`src/rtl/rvfi_gen_pkg.sv`:
```
// Shared types for the RVFI retirement generator: the buffered commit record
// and the PC-advance rule applied to every retiring lane.
package rvfi_gen_pkg;

  localparam int unsigned MAX_XLEN = 64;

  typedef struct packed {
    logic [31:0]         insn;
    logic                redirect;
    logic [MAX_XLEN-1:0] target;
    logic                trap;
  } rvfi_rec_t;

  // Computed at full width; callers truncate to XLEN, which gives the wrap.
  function automatic logic [MAX_XLEN-1:0] next_pc(
    input rvfi_rec_t           rec,
    input logic [MAX_XLEN-1:0] pre_pc,
    input logic [MAX_XLEN-1:0] trap_vec
  );
    if (rec.trap)                 return trap_vec;
    if (rec.redirect)             return rec.target;
    if (rec.insn[1:0] != 2'b11)   return pre_pc + 64'd2;
    return pre_pc + 64'd4;
  endfunction

endpackage

```
`src/rtl/rvfi_gen_fifo.sv`:
```
// Circular record buffer: one push per cycle, 0..NRET pops per cycle, with the
// NRET oldest entries visible at once so all lanes can be formed together.
module rvfi_gen_fifo
  import rvfi_gen_pkg::*;
#(
  parameter int unsigned DEPTH = 4,
  parameter int unsigned NRET  = 1
) (
  input  logic                     clk,
  input  logic                     resetn,
  input  logic                     push_i,
  input  rvfi_rec_t                push_rec_i,
  input  logic [$clog2(DEPTH):0]   pop_cnt_i,
  output rvfi_rec_t                head_o [NRET],
  output logic [$clog2(DEPTH):0]   count_o
);

  localparam int unsigned AW = $clog2(DEPTH);
  localparam int unsigned CW = AW + 1;

  rvfi_rec_t       mem_q [DEPTH];
  logic [AW-1:0]   rd_ptr_q;
  logic [AW-1:0]   wr_ptr_q;
  logic [CW-1:0]   count_q;

  always_ff @(posedge clk) begin
    if (push_i) begin
      mem_q[wr_ptr_q] <= push_rec_i;
    end
  end

  always_ff @(posedge clk) begin
    if (!resetn) begin
      rd_ptr_q <= '0;
      wr_ptr_q <= '0;
      count_q  <= '0;
    end else begin
      wr_ptr_q <= wr_ptr_q + AW'(push_i);
      rd_ptr_q <= rd_ptr_q + AW'(pop_cnt_i);
      count_q  <= count_q + CW'(push_i) - pop_cnt_i;
    end
  end

  // Multi-lane pop needs several simultaneous reads, so this stays a register file.
  for (genvar gi = 0; gi < NRET; gi++) begin : g_head
    assign head_o[gi] = mem_q[rd_ptr_q + AW'(gi)];
  end

  assign count_o = count_q;

endmodule

```
`src/rtl/rvfi_retire_gen.sv`:
```
// RVFI producer: buffers commit records and retires up to NRET per cycle,
// chaining pre/post PC across lanes and numbering retirements with rvfi_order.
module rvfi_retire_gen
  import rvfi_gen_pkg::*;
#(
  parameter int unsigned    XLEN     = 32,
  parameter int unsigned    NRET     = 1,
  parameter int unsigned    DEPTH    = 4,
  parameter logic [XLEN-1:0] RESET_PC = '0,
  parameter logic [XLEN-1:0] TRAP_VEC = 'h10
) (
  input  logic                   clk,
  input  logic                   resetn,
  input  logic                   in_valid,
  output logic                   in_ready,
  input  logic [31:0]            in_insn,
  input  logic                   in_redirect,
  input  logic [XLEN-1:0]        in_target,
  input  logic                   in_trap,
  input  logic                   retire_stall,
  output logic [NRET-1:0]        rvfi_valid,
  output logic [NRET*8-1:0]      rvfi_order,
  output logic [NRET*32-1:0]     rvfi_insn,
  output logic [NRET*5-1:0]      rvfi_rs1,
  output logic [NRET*5-1:0]      rvfi_rs2,
  output logic [NRET*5-1:0]      rvfi_rd,
  output logic [NRET*XLEN-1:0]   rvfi_pre_pc,
  output logic [NRET*XLEN-1:0]   rvfi_post_pc,
  output logic [NRET-1:0]        rvfi_post_trap,
  output logic [NRET*XLEN-1:0]   rvfi_pre_rs1,
  output logic [NRET*XLEN-1:0]   rvfi_pre_rs2,
  output logic [NRET*XLEN-1:0]   rvfi_post_rd,
  output logic [NRET*XLEN-1:0]   rvfi_mem_addr,
  output logic [NRET*XLEN-1:0]   rvfi_mem_rdata,
  output logic [NRET*XLEN-1:0]   rvfi_mem_wdata,
  output logic [NRET*XLEN/8-1:0] rvfi_mem_rmask,
  output logic [NRET*XLEN/8-1:0] rvfi_mem_wmask
);

  localparam int unsigned CW = $clog2(DEPTH) + 1;

  rvfi_rec_t       head [NRET];
  rvfi_rec_t       push_rec;
  logic [CW-1:0]   count;
  logic [CW-1:0]   pop_cnt;
  logic            push;
  logic            in_ready_q;
  logic [XLEN-1:0] pc_q, pc_d;
  logic [7:0]      order_q, order_d;
  logic [XLEN-1:0] lane_pre  [NRET];
  logic [XLEN-1:0] lane_post [NRET];

  assign push     = in_valid && in_ready_q;
  assign push_rec = '{insn: in_insn, redirect: in_redirect,
                      target: MAX_XLEN'(in_target), trap: in_trap};

  rvfi_gen_fifo #(
    .DEPTH (DEPTH),
    .NRET  (NRET)
  ) u_fifo (
    .clk        (clk),
    .resetn     (resetn),
    .push_i     (push),
    .push_rec_i (push_rec),
    .pop_cnt_i  (pop_cnt),
    .head_o     (head),
    .count_o    (count)
  );

  assign pop_cnt = retire_stall ? '0 : ((count > CW'(NRET)) ? CW'(NRET) : count);

  // Each lane starts where the previous one ended; pc_d follows the last popped lane.
  always_comb begin : p_chain
    logic [XLEN-1:0] pc_run;
    pc_run  = pc_q;
    pc_d    = pc_q;
    order_d = order_q + 8'(pop_cnt);
    for (int k = 0; k < NRET; k++) begin
      lane_pre[k]  = pc_run;
      lane_post[k] = XLEN'(next_pc(head[k], MAX_XLEN'(pc_run), MAX_XLEN'(TRAP_VEC)));
      pc_run       = lane_post[k];
      if (CW'(k) < pop_cnt) begin
        pc_d = lane_post[k];
      end
    end
  end

  // in_ready looks ahead at next occupancy so it is purely registered.
  always_ff @(posedge clk) begin
    if (!resetn) begin
      pc_q       <= RESET_PC;
      order_q    <= '0;
      in_ready_q <= 1'b0;
    end else begin
      pc_q       <= pc_d;
      order_q    <= order_d;
      in_ready_q <= (count + CW'(push) - pop_cnt) != CW'(DEPTH);
    end
  end

  assign in_ready = in_ready_q;

  for (genvar gi = 0; gi < NRET; gi++) begin : g_lane
    logic            fire;
    logic            comp;
    logic            valid_q;
    logic [7:0]      ord_q;
    logic [31:0]     insn_q;
    logic [4:0]      rs1_q, rs2_q, rd_q;
    logic [XLEN-1:0] pre_q, post_q;
    logic            trap_q;

    assign fire = CW'(gi) < pop_cnt;
    assign comp = head[gi].insn[1:0] != 2'b11;

    always_ff @(posedge clk) begin
      if (!resetn || !fire) begin
        valid_q <= 1'b0;
        ord_q   <= '0;
        insn_q  <= '0;
        rs1_q   <= '0;
        rs2_q   <= '0;
        rd_q    <= '0;
        pre_q   <= '0;
        post_q  <= '0;
        trap_q  <= 1'b0;
      end else begin
        valid_q <= 1'b1;
        ord_q   <= order_q + 8'(gi);
        insn_q  <= head[gi].insn;
        rs1_q   <= comp ? 5'd0 : head[gi].insn[19:15];
        rs2_q   <= comp ? 5'd0 : head[gi].insn[24:20];
        rd_q    <= comp ? 5'd0 : head[gi].insn[11:7];
        pre_q   <= lane_pre[gi];
        post_q  <= lane_post[gi];
        trap_q  <= head[gi].trap;
      end
    end

    assign rvfi_valid[gi]                  = valid_q;
    assign rvfi_order[gi*8 +: 8]           = ord_q;
    assign rvfi_insn[gi*32 +: 32]          = insn_q;
    assign rvfi_rs1[gi*5 +: 5]             = rs1_q;
    assign rvfi_rs2[gi*5 +: 5]             = rs2_q;
    assign rvfi_rd[gi*5 +: 5]              = rd_q;
    assign rvfi_pre_pc[gi*XLEN +: XLEN]    = pre_q;
    assign rvfi_post_pc[gi*XLEN +: XLEN]   = post_q;
    assign rvfi_post_trap[gi]              = trap_q;
  end

  assign rvfi_pre_rs1   = '0;
  assign rvfi_pre_rs2   = '0;
  assign rvfi_post_rd   = '0;
  assign rvfi_mem_addr  = '0;
  assign rvfi_mem_rdata = '0;
  assign rvfi_mem_wdata = '0;
  assign rvfi_mem_rmask = '0;
  assign rvfi_mem_wmask = '0;

endmodule
```
`config.mk`:
```
export PLATFORM = ihp-sg13g2
export DESIGN_NAME = rvfi_retire_gen
export DESIGN_NICKNAME = d
export VERILOG_FILES = /design/src/rtl/rvfi_gen_pkg.sv /design/src/rtl/rvfi_gen_fifo.sv /design/src/rtl/rvfi_retire_gen.sv
export SDC_FILE = /design/constraint.sdc
export NUM_CORES = 1
export LEC_CHECK = 0
export ABC_AREA = 1
export BUFFER_PORTS_ARGS = -buffer_cell sg13g2_buf_2
export CORE_ASPECT_RATIO = 0.8
export CORE_MARGIN = 35
export CORE_UTILIZATION = 59
export DETAILED_ROUTE_END_ITERATION = 12
export HOLD_SLACK_MARGIN = 0.08
export PLACE_DENSITY_LB_ADDON = 0.05
export SLEW_MARGIN = 0
export SYNTH_ARGS = -nofsm -noshare
export SYNTH_HDL_FRONTEND = slang
export SYNTH_HIERARCHICAL = 1
export SYNTH_SLANG_ARGS = --single-unit
```
`constraint.sdc`:
```
create_clock -name clk -period 2.3 [get_ports clk]
set_clock_uncertainty 0.05 [all_clocks]
set_input_delay 0 -clock clk [delete_from_list [all_inputs] [get_ports clk]]
set_output_delay 0 -clock clk [all_outputs]
set_load 0.02 [all_outputs]
```
==> results of run 1 <==
==> stage by stage <==
step / instances / power (mW) / util / setup slack [ns] / area (sq um)
after floorplan: 2873 / 17.0 / - / 0.460 / 41400
after global placement: 2919 / 18.1 / 0.669 / 0.278 / 40900
after detailed placement: 2919 / 18.2 / 0.669 / 0.196 / 40900
after CTS: 3055 / 24.6 / 0.736 / 0.192 / 45000
after global routing: 3059 / 25.6 / 0.737 / 0.0259 / 45000
final: 3059 / 24.6 / 0.737 / 0.209 / 45000
==> worst register-to-register path: cells and delay by family, from the launching register on <==
family	cells	stage delay [ns]
AOI/OAI and AO/OA	2	0.18
and+or+nand+nor	12	1.28
DFF	1	0.24
buffers and inverters	2	0.23
==> layout make-up <==
type	count	area share
clock buffers	66	0.0665
clock inverters	1	0.000121
inverters	174	0.0215
multi-input cells	1282	0.241
flip-flops and latches	433	0.471
tie cells	638	0.103
repair buffers	465	0.0973
==> layer usage <==
layer   routed length [microns]  vias to the layer above  global-route usage  part of all wire
Metal1                        -                     8392                   -                 -
Metal5                        0                        -                   0                 0
Metal3                    38900                      264               0.174              0.50
Metal2                    38100                     7044               0.214              0.49
Metal4                     1390                        0                   0             0.018
==> report_power, final <==
group | switching, mW | total [mW] | internal [mW]
Combinational | 2.88 | 4.46 | 1.58
Clock | 2.13 | 6.30 | 4.17
Sequential | 0.741 | 13.8 | 13.1
Total | 5.75 | 24.6 | 18.9
==> worst paths after layout <==
kind / slack, ns / from / endpoint
max: 0.21 / u_fifo/rd_ptr_q[0] / lane_pre[25]
min: 0.24 / u_fifo/mem_q[2][95] / u_fifo/mem_q[2][95]
max reg2reg: 0.21 / u_fifo/rd_ptr_q[0] / lane_pre[25]
min reg2reg: 0.24 / u_fifo/mem_q[2][95] / u_fifo/mem_q[2][95]
==> repair_timing <==
item | 4_1_cts | 5_1_grt
setup buffers | 0 | 4
setup endpoints to repair | 0 | 9
endpoints found under the hold margin | 281 | 0
resized for setup | 0 | 1
hold buffers | 69 | 0
==> flip-flops by register name, indices dropped and copies added, names as in the netlist, 8 cells and up <==
register,cells
rvfi_pre_pc,32
rvfi_order,8
u_fifo/mem_q,264
lane_pre,32
order_q,8
rvfi_post_pc,32
rvfi_insn,32
==> metrics.md, run 1 <==
| Metric | Value |
|---|---|
| Leakage | between 1000 and 1500 nW |
| Setup CP Type | reg2reg |
| Worst Tran Pin Value | 0.337 ns |
| Clock transition at the registers of the reported paths | 0.03 ns |
| Fin. Hold Viols | 0 |
| Tap cells | 0 |
| Sequential Area | 21200 sq um |
| Diodes inserted | 0 |
| Detail Route Antenna Nets | 0 |
| Worst-path fanout max | 8 |
| Fin crit share | 0.909 |
| Rel. slew slack | 0.866 |
| Largest net degree at the start of global routing | 9 |
| DIE AREA | 102000 sq um |
| Crit path depth | 16 |
| Outcome | finished, final reports clean |
| Die height | around 300 microns |
| Vias | 15.7k |
| Clock Tree Buf Depth | 3 |
| Avg Inst Size Synth | ~16 sq um |
| CP most frequent cell | nand2_2 |
| Core ar. | 61100 sq um |
| CTS tree | built |
| First-pass GRT wire length | 116000 microns |
| Yosys Warn Count | 4 |
| Port bufs | roughly 190 |
| GR Util All Layers | 0.0961 |
| CTS Buf Count | 64 |
| Synth-to-layout area growth | 22.4% |
| Largest delay share family, worst path | simple AND/OR/NAND/NOR gates |
| Setup Viol. Count Final | 0 |
| Final min period | approximately 2.1 ns |
| Skew-Pair Late Insertion Delay | 0.28 ns |
| Die span in x | 349 microns |
| Most frequent cells in the layout | dfrbpq_1 (433), tiehi (433), nand2_1 (398) |
| Worst reg2reg path depth | 16 |
| Min-delay worst type | reg2reg |
| I/O pin count | around 390 |
| Hold depth | 2 |
| Final wirelength | 78300 microns |
| Std-Cell Rows | 58 |
| Startpoint type of the worst setup path | flip-flop |
| CP Buf/Inv Count | 2 |
| Vias per inst | 5.13 |
| Ratio of cells with drive above 1 in the final layout | 0.0961 |
| Max-fanout violation count | 0 |
| Slowest Stage Delay on Critical Path | 0.24 ns |
| Root buffer selected by CTS | buf_16 |
| Required @ worst endpoint | 2.41 ns |
| Area of the multi-input gates | 10900 sq um |
| CP endpoint kind | flip-flop |
| CTS H-tree depth | 3 |
| # DRC | 0 |
| Peak Freq | 478 MHz |
| CP cell instances | inv_4, buf_1, nand2_1, a22oi_1, nand2_2, nand2_2, nand2_2, nor3_2, nand2_2, nor2_2, nand3_1, nor2b_1, nand2b_1, nand3_1, nand2_1, o21ai_1 |
| Antenna violations before repair | 0 |
| Smallest hold slack | 0.237 ns |
| RSZ-0062 raised after global routing | false |
| Clock sink count | ~430 |
| Gpl congestion | 0.607 |
| Pwr Density | ~550 nW/um^2 |
| Synth Instances | 2238 |
| Initial DRC Count | 741 |
| Setup_tns | 0 ns |
| Fillcell total | ~2.8k |
| Count of TritonRoute iterations in the first routing pass | 4 |
| Worst vdd ir | 0.0166 V |
| Critical path's slowest cell | dfrbpq_1 |
| Vias in the first global route | 16.4k |
| Max-slew violation count | 0 |
| Drt wl/cell | around 26 microns |
| Max-cap violations | 0 |
| HPWL Detailed | roughly 63000 microns |
| WP data arrival | 2.20 ns |
| Initial core utilization | 0.602 |
| Nets | 3128 |
| Gr ovfl total | 0 |
| Mapped Area | 36800 sq um |
No activity file was read; power rests on OpenSTA's default activity.
==> run 2: changes to the inputs <==
--- a/config.mk
+++ b/config.mk
@@ -13,6 +13,7 @@
 export DETAILED_ROUTE_END_ITERATION = 12
 export HOLD_SLACK_MARGIN = 0.08
 export PLACE_DENSITY_LB_ADDON = 0.05
+export SETUP_SLACK_MARGIN = 0.3
 export SLEW_MARGIN = 0
 export SYNTH_ARGS = -nofsm -noshare
 export SYNTH_HDL_FRONTEND = slang
==> run 2 against run 1 <==
Effect of this change: hold slack about the same; via count up 0.13%; power grew 0.20%.
==> metrics.md, run 2 (synthesis gave the netlist of run 1 again) <==
| Metric | Value |
|---|---|
| Leakage | 1270 nW (-0.40%) |
| Max-fanout violation count | 0 (unchanged) |
| Skew-Pair Late Insertion Delay | 0.28 ns (about the same) |
| Setup_tns | 0 ns (unchanged) |
| Antenna violations before repair | 0 (unchanged) |
| Setup CP Type | reg2reg |
| Detail Route Antenna Nets | 0 (unchanged) |
| CTS Buf Count | 64 (unchanged) |
| Clock sink count | 433 (unchanged) |
| Fillcell total | 2746 (-0.22%) |
| Rel. slew slack | 0.863 (-0.00239) |
| CP cell instances | buf_4, a21oi_1, a22oi_1, nand2_2, nand2_2, nand2_2, nor3_2, buf_1, nand4_1, buf_2, nor3_2, inv_2, o21ai_1, nand3_1, nand2_2, nand2_2 |
| CP Buf/Inv Count | 4 (+2) |
| DIE AREA | 102000 sq um (unchanged) |
| Initial DRC Count | 698 (-5.8%) |
| Die span in x | 349 microns (unchanged) |
| Tap cells | 0 (unchanged) |
| CTS H-tree depth | 3 (unchanged) |
| Worst-path fanout max | 8 (unchanged) |
| Fin crit share | 0.833 (-0.0761) |
| Die height | 293 microns (unchanged) |
| GR Util All Layers | 0.0962 (about the same) |
| Worst Tran Pin Value | 0.343 ns (+0.00601 ns) |
| Peak Freq | 522 MHz (+9.1%) |
| Commonest non-fill, non-tap cell in the layout | tiehi |
| Worst vdd ir | 0.0166 V (-0.15%) |
| Fin. Hold Viols | 0 (unchanged) |
| Gr ovfl total | 0 (unchanged) |
| Sequential Area | 21200 sq um (about the same) |
| Largest net degree at the start of global routing | 9 (unchanged) |
| Count of TritonRoute iterations in the first routing pass | 4 (unchanged) |
| Largest delay share family, worst path | simple AND/OR/NAND/NOR gates |
| Vias | 15.7k (+0.13%) |
| Setup Viol. Count Final | 0 (unchanged) |
| Diodes inserted | 0 (unchanged) |
| Ratio of cells with drive above 1 in the final layout | 0.102 (+0.00620) |
| Vias per inst | 5.12 (-0.20%) |
| Non-Filler Instances | 3069 (+0.33%) |
| First-pass GRT wire length | 116000 microns (about the same) |
| Clock Tree Buf Depth | 3 (unchanged) |
| Placed cells | 2919 (unchanged) |
| Final wirelength | 78500 microns (+0.24%) |
| Max-slew violation count | 0 (unchanged) |
| I/O pin count | 392 (unchanged) |
| Port bufs | 191 (unchanged) |
| HPWL Detailed | 63000 microns (unchanged) |
| Biggest register | u_fifo/mem_q |
| Post-route cell area | 45200 sq um (+0.29%) |
| Final min period | 1.92 ns (-0.175 ns) |
| Required @ worst endpoint | 2.42 ns (about the same) |
| Initial core utilization | 0.602 (unchanged) |
| CP most frequent cell | nand2_2 |
| Min-delay worst type | reg2reg |
| Max-cap violations | 0 (unchanged) |
| Largest register FFs | 264 (unchanged) |
| Std-Cell Rows | 58 (unchanged) |
| Root buffer selected by CTS | buf_16 |
| Area of the multi-input gates | 10900 sq um (about the same) |
| CP endpoint kind | flip-flop |
| Critical path's slowest cell | dfrbpq_1 |
| Placement Cell Area | 40900 sq um (unchanged) |
| Nets | 3138 (+0.32%) |
| Outcome | finished, final reports clean |
| Drt wl/cell | 25.6 microns (about the same) |
| Synth-to-layout area growth | 22.8% |
| CTS tree | built |
| Pwr Density | 546 nW/um^2 (about the same) |
| Core ar. | 61100 sq um (unchanged) |
| Gpl congestion | 0.607 (unchanged) |
| Slowest Stage Delay on Critical Path | 0.25 ns (about the same) |
| Clock transition at the registers of the reported paths | 0.03 ns (about the same) |
| WP data arrival | 2.03 ns (-0.17 ns) |
| Most frequent cells in the layout | tiehi (433), dfrbpq_1 (432), nand2_1 (398) |
| # DRC | 0 (unchanged) |
| Vias in the first global route | 16.4k (+0.10%) |
| RSZ-0062 raised after global routing | true |
| Startpoint type of the worst setup path | flip-flop |
| Layout Utilization | 0.739 (+0.00211) |
-- run 2: metrics by stage --
step / setup slack, ns / total power [mW] / hold WS, ns
after detailed placement: 0.196 / 18.2 / 0.181
after floorplan: 0.460 / 17.0 / 0.0356
after global routing: 0.277 / 25.6 / 0.240
after CTS: 0.305 / 24.6 / 0.225
after global placement: 0.278 / 18.1 / 0.173
final: 0.384 / 24.7 / 0.237
-- run 2: final cells by class --
class,instances,share of cell area
clock buffers,66,0.0663
clock inverters,1,0.000120
inverters,174,0.0215
multi-input cells,1282,0.240
flip-flops and latches,433,0.470
tie cells,638,0.103
repair buffers,475,0.0995
-- run 2: metal layers --
metal	track usage	vias up	wire length [microns]
Metal2	0.214	7059	38200
Metal1	-	8406	-
Metal5	0	-	19
Metal3	0.174	253	39100
Metal4	0	2	1210
-- run 2: worst register-to-register path, delay by kind of cell (launching register included) --
| kind | cells | stage delay [ns] |
|---|---|---|
| AOI/OAI and AO/OA | 3 | 0.25 |
| buffers and inverters | 4 | 0.44 |
| and+or+nand+nor | 9 | 0.81 |
| DFF | 1 | 0.25 |
-- run 2: path summary, 6_finish.rpt --
path / start / endpoint / slack, ns / depth (start not counted)
worst max register to register: u_fifo/rd_ptr_q[1] / lane_pre[28] / 0.38 / 16
worst min register to register: u_fifo/mem_q[2][95] / u_fifo/mem_q[2][95] / 0.24 / 2
worst min-delay path: u_fifo/mem_q[2][95] / u_fifo/mem_q[2][95] / 0.24 / 2
worst max-delay path: u_fifo/rd_ptr_q[1] / lane_pre[28] / 0.38 / 16
-- run 2: where the power goes --
part / internal (mW) / switching, mW
Combinational: 1.61 / 2.89
Sequential: 13.1 / 0.744
Clock: 4.17 / 2.13
Total: 18.9 / 5.77
-- run 2: timing repair --
item | in CTS | in global routing
hold buffers | 69 | 0
pin swaps | 2 | 10
setup endpoints to repair | 20 | 66
gates resized for setup | 4 | 19
hold endpoints to repair | 281 | 0
setup buffers | 3 | 11
==> run 3: changes to the inputs <==
--- a/config.mk
+++ b/config.mk
@@ -9,7 +9,7 @@
 export BUFFER_PORTS_ARGS = -buffer_cell sg13g2_buf_2
 export CORE_ASPECT_RATIO = 0.8
 export CORE_MARGIN = 35
-export CORE_UTILIZATION = 59
+export CORE_UTILIZATION = 53
 export DETAILED_ROUTE_END_ITERATION = 12
 export HOLD_SLACK_MARGIN = 0.08
 export PLACE_DENSITY_LB_ADDON = 0.05
==> constraint.sdc (replaced) <==
create_clock -name clk -period 1.6 [get_ports clk]
set_clock_uncertainty 0.05 [all_clocks]
set_input_delay 0 -clock clk [delete_from_list [all_inputs] [get_ports clk]]
set_output_delay 0 -clock clk [all_outputs]
set_load 0.02 [all_outputs]
==> run 3 against run 2 <==
Effect of this change: the flow now finishes with violations (setup timing); final area rose by 2.9%; count of clock-buffer cells in the layout unchanged; first-iteration DRC count shrank 6.2%; global-route usage is 0.62 points lower; register-to-register slack worse by 0.63 ns; hold slack is essentially flat; worst setup slack worse by 0.63 ns; power up 46%; via count increased by 0.38%; clock power is 44% higher; combinational power increased by 58%; maximum frequency increased by 3.7%; largest cell class unchanged.
==> metrics.md, run 3 (synthesis gave the netlist of run 1 again) <==
| Metric | Value |
|---|---|
| Peak Freq | 541 MHz (+3.7%) |
| Failing checks | setup timing |
| Biggest register | u_fifo/mem_q |
| Slowest Stage Delay on Critical Path | 0.25 ns (about the same) |
| RR Startpoint | u_fifo/rd_ptr_q[0] |
| Min-delay worst type | reg2reg |
| Initial DRC Count | 655 (-6.2%) |
| Setup Viol. Count Final | 50 (+50) |
| Rel. slew slack | 0.889 (+0.0256) |
| Fin. Hold Viols | 0 (unchanged) |
| HP Start | u_fifo/mem_q[1][95] |
| Critical path's slowest cell | dfrbpq_2 |
| Core ar. | 67800 sq um (+11%) |
| Worst-path fanout max | 7 (-1) |
| Vias per inst | 5.04 (-1.7%) |
| Required @ worst endpoint | 1.71 ns (-0.71 ns) |
| CTS tree | built |
| Count of TritonRoute iterations in the first routing pass | 5 (+1) |
| Total power | 36.1 mW (+46%) |
| Grt Metal2 use | 0.240 (+0.0263) |
| Worst Tran Pin Value | 0.279 ns (-0.0641 ns) |
| First-pass GRT wire length | 118000 microns (+1.6%) |
| Max-slew violation count | 0 (unchanged) |
| Startpoint type of the worst setup path | flip-flop |
| CP Buf/Inv Count | 3 (-1) |
| Initial core utilization | 0.542 (-0.0595) |
| RSZ-0062 raised after global routing | true |
| Drt wl/cell | 25.4 microns (-0.68%) |
| Fin crit share | 1.15 (+0.322) |
| # DRC | 0 (unchanged) |
| Port bufs | 191 (unchanged) |
| Gpl congestion | 0.555 (-8.7%) |
| CP cell instances | a21oi_1, a22oi_1, nand2_2, nand2_2, nand2_2, nor3_2, buf_1, nand2_2, buf_2, nor2_2, nand3_1, buf_1, a21o_1, nand3_1, o21ai_1 |
| Clock Tree Buf Depth | 3 (unchanged) |
| Tap cells | 0 (unchanged) |
| CTS Buf Count | 64 (unchanged) |
| Diodes inserted | 0 (unchanged) |
| Die height | 306 microns (+4.2%) |
| Vias in the first global route | 16.5k (+0.38%) |
| Final wirelength | 79600 microns (+1.4%) |
| Detail Route Antenna Nets | 0 (unchanged) |
| WP data arrival | 1.96 ns (-0.07 ns) |
| Max-cap violations | 0 (unchanged) |
| Clock transition at the registers of the reported paths | 0.02 ns (about the same) |
| Synth-to-layout area growth | 26.4% |
| Skew-Pair Late Insertion Delay | 0.28 ns (about the same) |
| Commonest non-fill, non-tap cell in the layout | tiehi |
| Worst reg2reg path depth | 15 (-1) |
| R2r endpoint | lane_pre[17] |
| Most frequent cells in the layout | tiehi (433), dfrbpq_1 (428), nand2_1 (387) |
| HPWL Detailed | 63900 microns (+1.4%) |
| Final min period | 1.85 ns (-0.0688 ns) |
| Vias | 15.8k (+0.38%) |
| Fillcell total | 3218 (+17%) |
| Nets | 3202 (+2.0%) |
| Flop2flop setup slack | -0.25 ns (-0.63 ns) |
| Std-Cell Rows | 61 (+5.2%) |
| GR Layer Usage Metal4 | 0 (unchanged) |
| CP most frequent cell | nand2_2 |
| CP endpoint kind | flip-flop |
| Metal3 Resource Use GR | 0.131 (-0.0437) |
| Largest net degree at the start of global routing | 9 (unchanged) |
| Sequential Area | 21200 sq um (about the same) |
| Antenna violations before repair | 0 (unchanged) |
| Gr ovfl total | 0 (unchanged) |
| Non-Filler Instances | 3133 (+2.1%) |
| Final worst setup slack | -0.248 ns (-0.631 ns) |
| DIE AREA | 111000 sq um (+8.8%) |
| Hold Crit Endpoint | u_fifo/mem_q[1][95] |
| Root buffer selected by CTS | buf_16 |
| Top Usage Layer GRT | Metal2 |
| Clock sink count | 433 (unchanged) |
| I/O pin count | 392 (unchanged) |
| Outcome | finished with violations |
| CTS H-tree depth | 3 (unchanged) |
| Smallest hold slack | 0.237 ns (-0.000106 ns) |
| Leakage | 1630 nW (+28%) |
| Pwr Density | 775 nW/um^2 (+42%) |
| Largest register FFs | 264 (unchanged) |
| Placed cells | 2971 (+1.8%) |
| Die span in x | 365 microns (+4.4%) |
| Ratio of cells with drive above 1 in the final layout | 0.145 (+0.0429) |
| Largest delay share family, worst path | simple AND/OR/NAND/NOR gates |
| Setup CP Type | reg2reg |
| Hold depth | 2 (unchanged) |
| Area of the multi-input gates | 11000 sq um (+1.5%) |
| Max-fanout violation count | 0 (unchanged) |
| GR Util All Layers | 0.0900 (-0.00622) |
| Worst vdd ir | 0.0215 V (+30%) |
[run 3: cell types whose count changed in the layout (fill, tap and decap cells not counted), sizes merged]
cell         change
dlygate4sd3      +1
buf             +63
[run 3: area by class of cell]
cell class / instances / area share
flip-flops and latches: 433 / 0.456
multi-input cells: 1282 / 0.237
repair buffers: 539 / 0.121
tie cells: 638 / 0.0996
clock buffers: 66 / 0.0644
inverters: 174 / 0.0215
clock inverters: 1 / 0.000117
[run 3: tightest hold or removal path: cells and delay by family (launching register included)]
kind	cells	cell delay [ns]
DFF	1	0.18
AOI/OAI and AO/OA	1	0.04
and+or+nand+nor	1	0.04
[run 3: per-stage QoR]
step / setup TNS [ns] / worst slack [ns] / utilization / area (sq um)
after global routing: -12.38 / -0.353 / 0.685 / 46500
after CTS: -3.73 / -0.197 / 0.678 / 46000
after detailed placement: -10.40 / -0.305 / 0.612 / 41500
after global placement: -5.74 / -0.189 / 0.612 / 41500
final: -7.85 / -0.248 / 0.685 / 46500
after floorplan: -1.67 / -0.172 / - / 41600
[run 3: timing repair]
action / CTS / global route
setup endpoints to repair: 236 / 271
pin swaps: 15 / 15
setup buffers: 6 / 19
hold endpoints to repair: 286 / 0
hold buffers: 70 / 0
resized for setup: 81 / 79
[run 3: per-layer routing]
metal / wire length, microns / share of wire
Metal5: 0 / 0
Metal4: 940 / 0.012
Metal3: 30700 / 0.39
Metal2: 47900 / 0.60
[run 3: worst max path at each step]
stage | depth (start not counted) | startpoint | to
2_1_floorplan | 16 | u_fifo/rd_ptr_q[0] | lane_pre[28]
5_1_grt | 16 | u_fifo/rd_ptr_q[0] | lane_pre[25]
3_5_place_dp | 14 | u_fifo/rd_ptr_q[0] | rvfi_post_pc[28]
4_1_cts | 14 | u_fifo/rd_ptr_q[0] | rvfi_post_pc[28]
3_3_place_gp | 14 | u_fifo/rd_ptr_q[0] | lane_pre[28]
6_report | 15 | u_fifo/rd_ptr_q[0] | lane_pre[17]
[run 3: power by group]
group	internal [mW]	switching (mW)
Clock	5.99	3.10
Combinational	2.87	4.22
Sequential	18.8	1.03
Total	27.7	8.35
